**src/rtl/fetch_seq_ctrl_pkg.sv**
```systemverilog
// Shared definitions for the fetch sequencer: FSM encoding, parameter defaults, alignment helper.
package fetch_seq_ctrl_pkg;

    typedef enum logic [1:0] {
        ST_REQ  = 2'd0,
        ST_WAIT = 2'd1,
        ST_OUT  = 2'd2,
        ST_KILL = 2'd3
    } fetch_state_e;

    localparam logic [31:0] RESET_PC_DEFAULT  = 32'h0000_3000;
    localparam logic [31:0] NOP_INSTR_DEFAULT = 32'h0000_0000;

    function automatic logic is_misaligned(input logic [31:0] addr);
        return addr[1:0] != 2'b00;
    endfunction

endpackage

```
**src/rtl/fetch_seq_ctrl.sv**
```systemverilog
// Fetch sequencer: owns the PC, issues single outstanding imem requests, buffers one instruction.
// Optional misaligned-fetch trap (if_adel port) enabled by defining FETCH_ALIGN_CHK_EN.
module fetch_seq_ctrl
    import fetch_seq_ctrl_pkg::*;
#(
    parameter logic [31:0] RESET_PC  = RESET_PC_DEFAULT,
    parameter logic [31:0] NOP_INSTR = NOP_INSTR_DEFAULT
) (
    input  logic        clk,
    input  logic        reset,
    input  logic        stall,
    input  logic [31:0] npc_in,
    input  logic        flush,
    input  logic [31:0] flush_pc,
    output logic        imem_req,
    output logic [31:0] imem_addr,
    input  logic        imem_gnt,
    input  logic        imem_rvalid,
    input  logic [31:0] imem_rdata,
    output logic        if_valid,
    output logic [31:0] if_pc,
    output logic [31:0] if_pca4,
    output logic [31:0] if_instr
`ifdef FETCH_ALIGN_CHK_EN
    ,
    output logic        if_adel
`endif
);

    fetch_state_e state_q, state_n;
    logic [31:0]  pc_q, pc_n;
    logic [31:0]  instr_q, instr_n;
`ifdef FETCH_ALIGN_CHK_EN
    logic         adel_q, adel_n;
`endif

    // NOTE: every always_comb output gets a default first so no path leaves it unassigned (no latch).
    always_comb begin
        state_n = state_q;
        pc_n    = pc_q;
        instr_n = instr_q;

        case (state_q)
            ST_REQ: begin
                if (flush) begin
                    pc_n    = flush_pc;
                    state_n = imem_gnt ? ST_KILL : ST_REQ;
                end else if (imem_gnt) begin
                    state_n = ST_WAIT;
                end
            end
            ST_WAIT: begin
                if (flush) begin
                    pc_n    = flush_pc;
                    state_n = imem_rvalid ? ST_REQ : ST_KILL;
                end else if (imem_rvalid) begin
                    instr_n = imem_rdata;
                    state_n = ST_OUT;
                end
            end
            ST_OUT: begin
                if (flush) begin
                    pc_n    = flush_pc;
                    state_n = ST_REQ;
                end else if (!stall) begin
                    pc_n    = npc_in;
                    state_n = ST_REQ;
                end
            end
            ST_KILL: begin
                // The killed response must still be drained; a simultaneous flush only retargets pc.
                if (flush) pc_n = flush_pc;
                if (imem_rvalid) state_n = ST_REQ;
            end
            default: state_n = ST_REQ;
        endcase

`ifdef FETCH_ALIGN_CHK_EN
        adel_n = (state_n == ST_OUT) ? adel_q : 1'b0;
        // A misaligned target never reaches memory; it is presented to decode as a trapping NOP.
        if (state_n == ST_REQ && is_misaligned(pc_n)) begin
            state_n = ST_OUT;
            instr_n = NOP_INSTR;
            adel_n  = 1'b1;
        end
`endif
    end

    // NOTE: sequential state uses non-blocking assignments so all registers update from pre-edge values.
    always_ff @(posedge clk) begin
        if (reset) begin
            state_q <= ST_REQ;
            pc_q    <= RESET_PC;
            instr_q <= NOP_INSTR;
`ifdef FETCH_ALIGN_CHK_EN
            adel_q  <= 1'b0;
`endif
        end else begin
            state_q <= state_n;
            pc_q    <= pc_n;
            instr_q <= instr_n;
`ifdef FETCH_ALIGN_CHK_EN
            adel_q  <= adel_n;
`endif
        end
    end

    // Request is masked during reset so the first request appears the cycle after release.
    assign imem_req = (state_q == ST_REQ) && !reset;
`ifdef FETCH_ALIGN_CHK_EN
    assign imem_addr = pc_q;
    assign if_adel   = adel_q;
`else
    assign imem_addr = {pc_q[31:2], 2'b00};
`endif
    assign if_valid = (state_q == ST_OUT);
    assign if_pc    = pc_q;
    assign if_pca4  = pc_q + 32'd4;
    assign if_instr = instr_q;

endmodule
```
**config.mk**
```make
export PLATFORM = ihp-sg13g2
export DESIGN_NAME = fetch_seq_ctrl
export DESIGN_NICKNAME = d
export VERILOG_FILES = /design/src/rtl/fetch_seq_ctrl_pkg.sv /design/src/rtl/fetch_seq_ctrl.sv
export SDC_FILE = /design/constraint.sdc
export NUM_CORES = 1
export LEC_CHECK = 0
export BUFFER_PORTS_ARGS = -buffer_cell sg13g2_buf_2
export CORE_ASPECT_RATIO = 0.7
export CORE_MARGIN = 20
export CORE_UTILIZATION = 45
export DETAILED_ROUTE_END_ITERATION = 16
export PLACE_DENSITY = 0.79
export SLEW_MARGIN = 20
export SYNTH_ARGS = -nofsm -noshare
export SYNTH_HDL_FRONTEND = slang
export SYNTH_SLANG_ARGS = --single-unit
```
**constraint.sdc**
```tcl
create_clock -name clk -period 1.41 [get_ports clk]
set_input_delay 0.2115 -clock clk [delete_from_list [all_inputs] [get_ports clk]]
set_output_delay 0.2115 -clock clk [all_outputs]
set_load 0.02 [all_outputs]
```
==> results.md <==
* Wire length on Metal2 at between 10000 and 15000 um
* Vias in the first global route at 4353
* Maximum number of pins on one net before global-route repair at 17
* Crit path kind: reg -> out
* Pwr Total at a little under 6 mW
* Fin crit share at 1.174
* Clock skew at 4.504 ps
* N_diodes at 0
* DR WL Metal4 at 586 um
* Total Wirelength at 22010 um
* Lkg Pwr at about 320 nW
* Starting density of the core at 0.4750
* Detail Route Metal3 WL at about 10000 um
* Clock sinks at 66
* Final routed DRC violation total at 0
* First-pass GRT wire length at about 32000 um
* Finished Layout Cells at between 800 and 900
* DR pass1 iterations at 5
* Deepest clock path buffer count at 2
* Max-fanout violation count at 1
* Worst-path clk slew at about 30 ps
* Total negative slack at -3740 ps
* Total number of vias at about 4300
* Crit start category: flop
* Hold Crit Depth at 3
* Final net count at 897
* Synth warn at 1
* Synthesized area at roughly 7000 um2
* Maxcap violations at 0
* Die width at approximately 190 um
* CTS tree: done
* Syn Inst Count at ~460
* Hold_buf cts at 0
* CTS buffer count at 17
* CP Launch Point: if_pc[2]
* Fillers at 707
* Endpoints failing hold at 0
* Share of cells above drive strength 1 at 0.3457
* End of the worst register-to-register path: if_pc[7]
* Layout Utilization at 0.7258
* Hold endpoint: if_instr[14]
* Power per Cell Area at between 500 and 600 nW/um2
* Initial antenna violation count at 0
* Final setup fails at 24
* Worst r2r path cells at 7
* Syn_area_per_cell at between 15 and 20 um2
* Clock Latency Late Sink at slightly below 300 ps
* FP Rows at 26
* HPWL Detailed at roughly 18000 um
* Failing checks: max-fanout violations, negative setup slack
* Cell Count Post-Placement at approximately 760
* Max Clock Freq at 0.6041 GHz
* Residual antenna-violating net count after detailed routing at 0
* Die height at 143.6 um
* Die area at ~27000 um2
* Tapcell Cnt at 0
* Post-synthesis sequential area ratio at 0.4685
* Seq cells post-synth at 66
* PortBufs at 229
* Crit. End Element: primary output
* Area growth syn-to-layout at 52.79%
* Core area at ~15000 um2
* DR iter-0 viols at between 300 and 400
* Hold_sp: imem_rdata[14]
* Fin. max-slew vios at 0
* Yosys cell types at 28
* Status: finished, violations left
* Crit Path Max Fanout at 5
* Worst slew pin tran at between 300 and 400 ps
* Worst R2R Setup Slack at approximately 50 ps
* Vias per cell at about 5.3
* Crit path DAT at ~1400 ps
* Post-DR wirelength/cell at 27.27 um
* H-tree Lvls at 4
* Gp weighted congestion at between 0.6 and 0.7
* Max VDD drop at roughly 7 mV
* Final setup margin at -245.3 ps
* Ports at 232
* Slew headroom at 0.8688
* RSZ-0062 raised after global routing: yes
* Remaining Overflow, GRT at 0
* Root Driver: buf_8
* GRT Overall Usage at 0.1046
* Critical R2R Launch: state_q[1]
* Hold Crit Class: in -> reg
* Tmin final at 1655 ps
* Critical Path RT at ~1200 ps
-- cells in the final DEF, fill, tap and decap left out, types with 2 or more instances in the layout --
cell / Yosys / final
buf_2: 8 / 239
buf_1: 59 / 75
nand2_1: 71 / 69
tiehi: 1 / 66
a21oi_1: 64 / 64
o21ai_1: 63 / 63
dfrbpq_1: 66 / 63
or3_1: 30 / 30
inv_1: 6 / 20
xnor2_1: 19 / 19
buf_16: 0 / 16
nand4_1: 13 / 13
xor2_1: 11 / 11
nand3_1: 10 / 10
nor2_1: 13 / 9
nor3_2: 4 / 5
nor2_2: 0 / 4
buf_8: 0 / 4
dfrbpq_2: 0 / 3
buf_4: 2 / 3
and2_1: 2 / 2
nand2_2: 0 / 2
nor2b_1: 2 / 2
a221oi_1: 2 / 2
nand3b_1: 2 / 2
tielo: 1 / 2
-- state kept, by name, indices dropped and copies added (netlist names) --
register,flops
if_instr,32
if_pc,32
state_q,2
-- worst max-delay path, cell delays in order (launching register included) --
cell and delay (ps):
dfrbpq_1 190, nand4_1 120, buf_2 120, buf_1 90
nor4_2 140, buf_2 150, buf_1 100, xor2_1 120
buf_2 130
-- cells in the mapped netlist, drive strengths merged --
master,number,area share
tielo,1,0.0011
nand4,13,0.021
a21oi,64,0.084
inv,6,0.0047
nor2b,2,0.0026
dfrbpq,66,0.47
a221oi,2,0.0042
nor3,6,0.012
xnor2,19,0.040
and3,1,0.0018
or4,1,0.0021
nor4,1,0.0032
o21ai,63,0.083
nand3,10,0.013
nor2,13,0.014
or3,30,0.055
buf,69,0.077
nand3b,2,0.0037
and2,2,0.0026
tiehi,1,0.0011
nand2,71,0.075
and4,2,0.0042
nand2b,2,0.0026
a22oi,1,0.0016
xor2,11,0.023
-- per-stage QoR --
| step | hold slack, ps | instance area, um2 | setup WS, ps |
|---|---|---|---|
| 2_1_floorplan | 317.2 | 7381 | 61.09 |
| 3_3_place_gp | 285.9 | 9529 | 82.72 |
| 3_5_place_dp | 291.1 | 9529 | 11.94 |
| 4_1_cts | 75.10 | 10470 | -170.1 |
| 5_1_grt | 79.49 | 10550 | -334.3 |
| 6_report | 92.18 | 10550 | -245.3 |
-- logic make-up (layout without fill, tap and decap cells) --
| logic type | Yosys count | after routing | synth area share |
|---|---|---|---|
| and+or+nand+nor | 156 | 156 | 0.2121 |
| AOI/OAI and AO/OA | 130 | 130 | 0.1727 |
| xor gates and xnor gates | 30 | 30 | 0.06309 |
| DFF | 66 | 66 | 0.4685 |
| other | 2 | 68 | 0.002103 |
| buffers and inverters | 75 | 357 | 0.08149 |
-- layer usage --
metal   part of all wire  vias up  global-route usage
Metal4             0.027        0                   0
Metal1                 -     2214                   -
Metal3              0.45      109              0.1708
Metal5                 0        -                   0
Metal2              0.52     1968              0.2595
-- worst max-delay path by stage --
stage	to	slack (ps)	cells past startpoint
5_1_grt	if_pca4[14]	-330	8
4_1_cts	if_pca4[26]	-170	7
2_1_floorplan	if_pca4[29]	60	5
3_3_place_gp	if_pca4[29]	80	6
6_report	if_pca4[14]	-250	8
3_5_place_dp	if_pca4[30]	10	6
-- layout make-up --
type,count,area [um2],area share
multi-input cells,316,3128,0.2966
inverters,6,32.66,0.003097
tie cells,68,493.5,0.04680
clock inverters,14,76.20,0.007226
flip-flops and latches,66,3239,0.3071
clock buffers,17,749.3,0.07106
repair buffers,320,2827,0.2681
-- power breakdown --
| group | internal (mW) | total [mW] | switching (mW) |
|---|---|---|---|
| combinational | 0.311 | 0.789 | 0.478 |
| sequential | 2.65 | 2.70 | 0.0539 |
| clock | 1.72 | 2.43 | 0.702 |
-- what timing repair did --
action | in CTS | in global routing
setup buffers | 7 | 7
setup endpoints to repair | 22 | 31
pin swaps | 12 | 10
resized for setup | 10 | 6
Power figures use the tool's default switching activity.
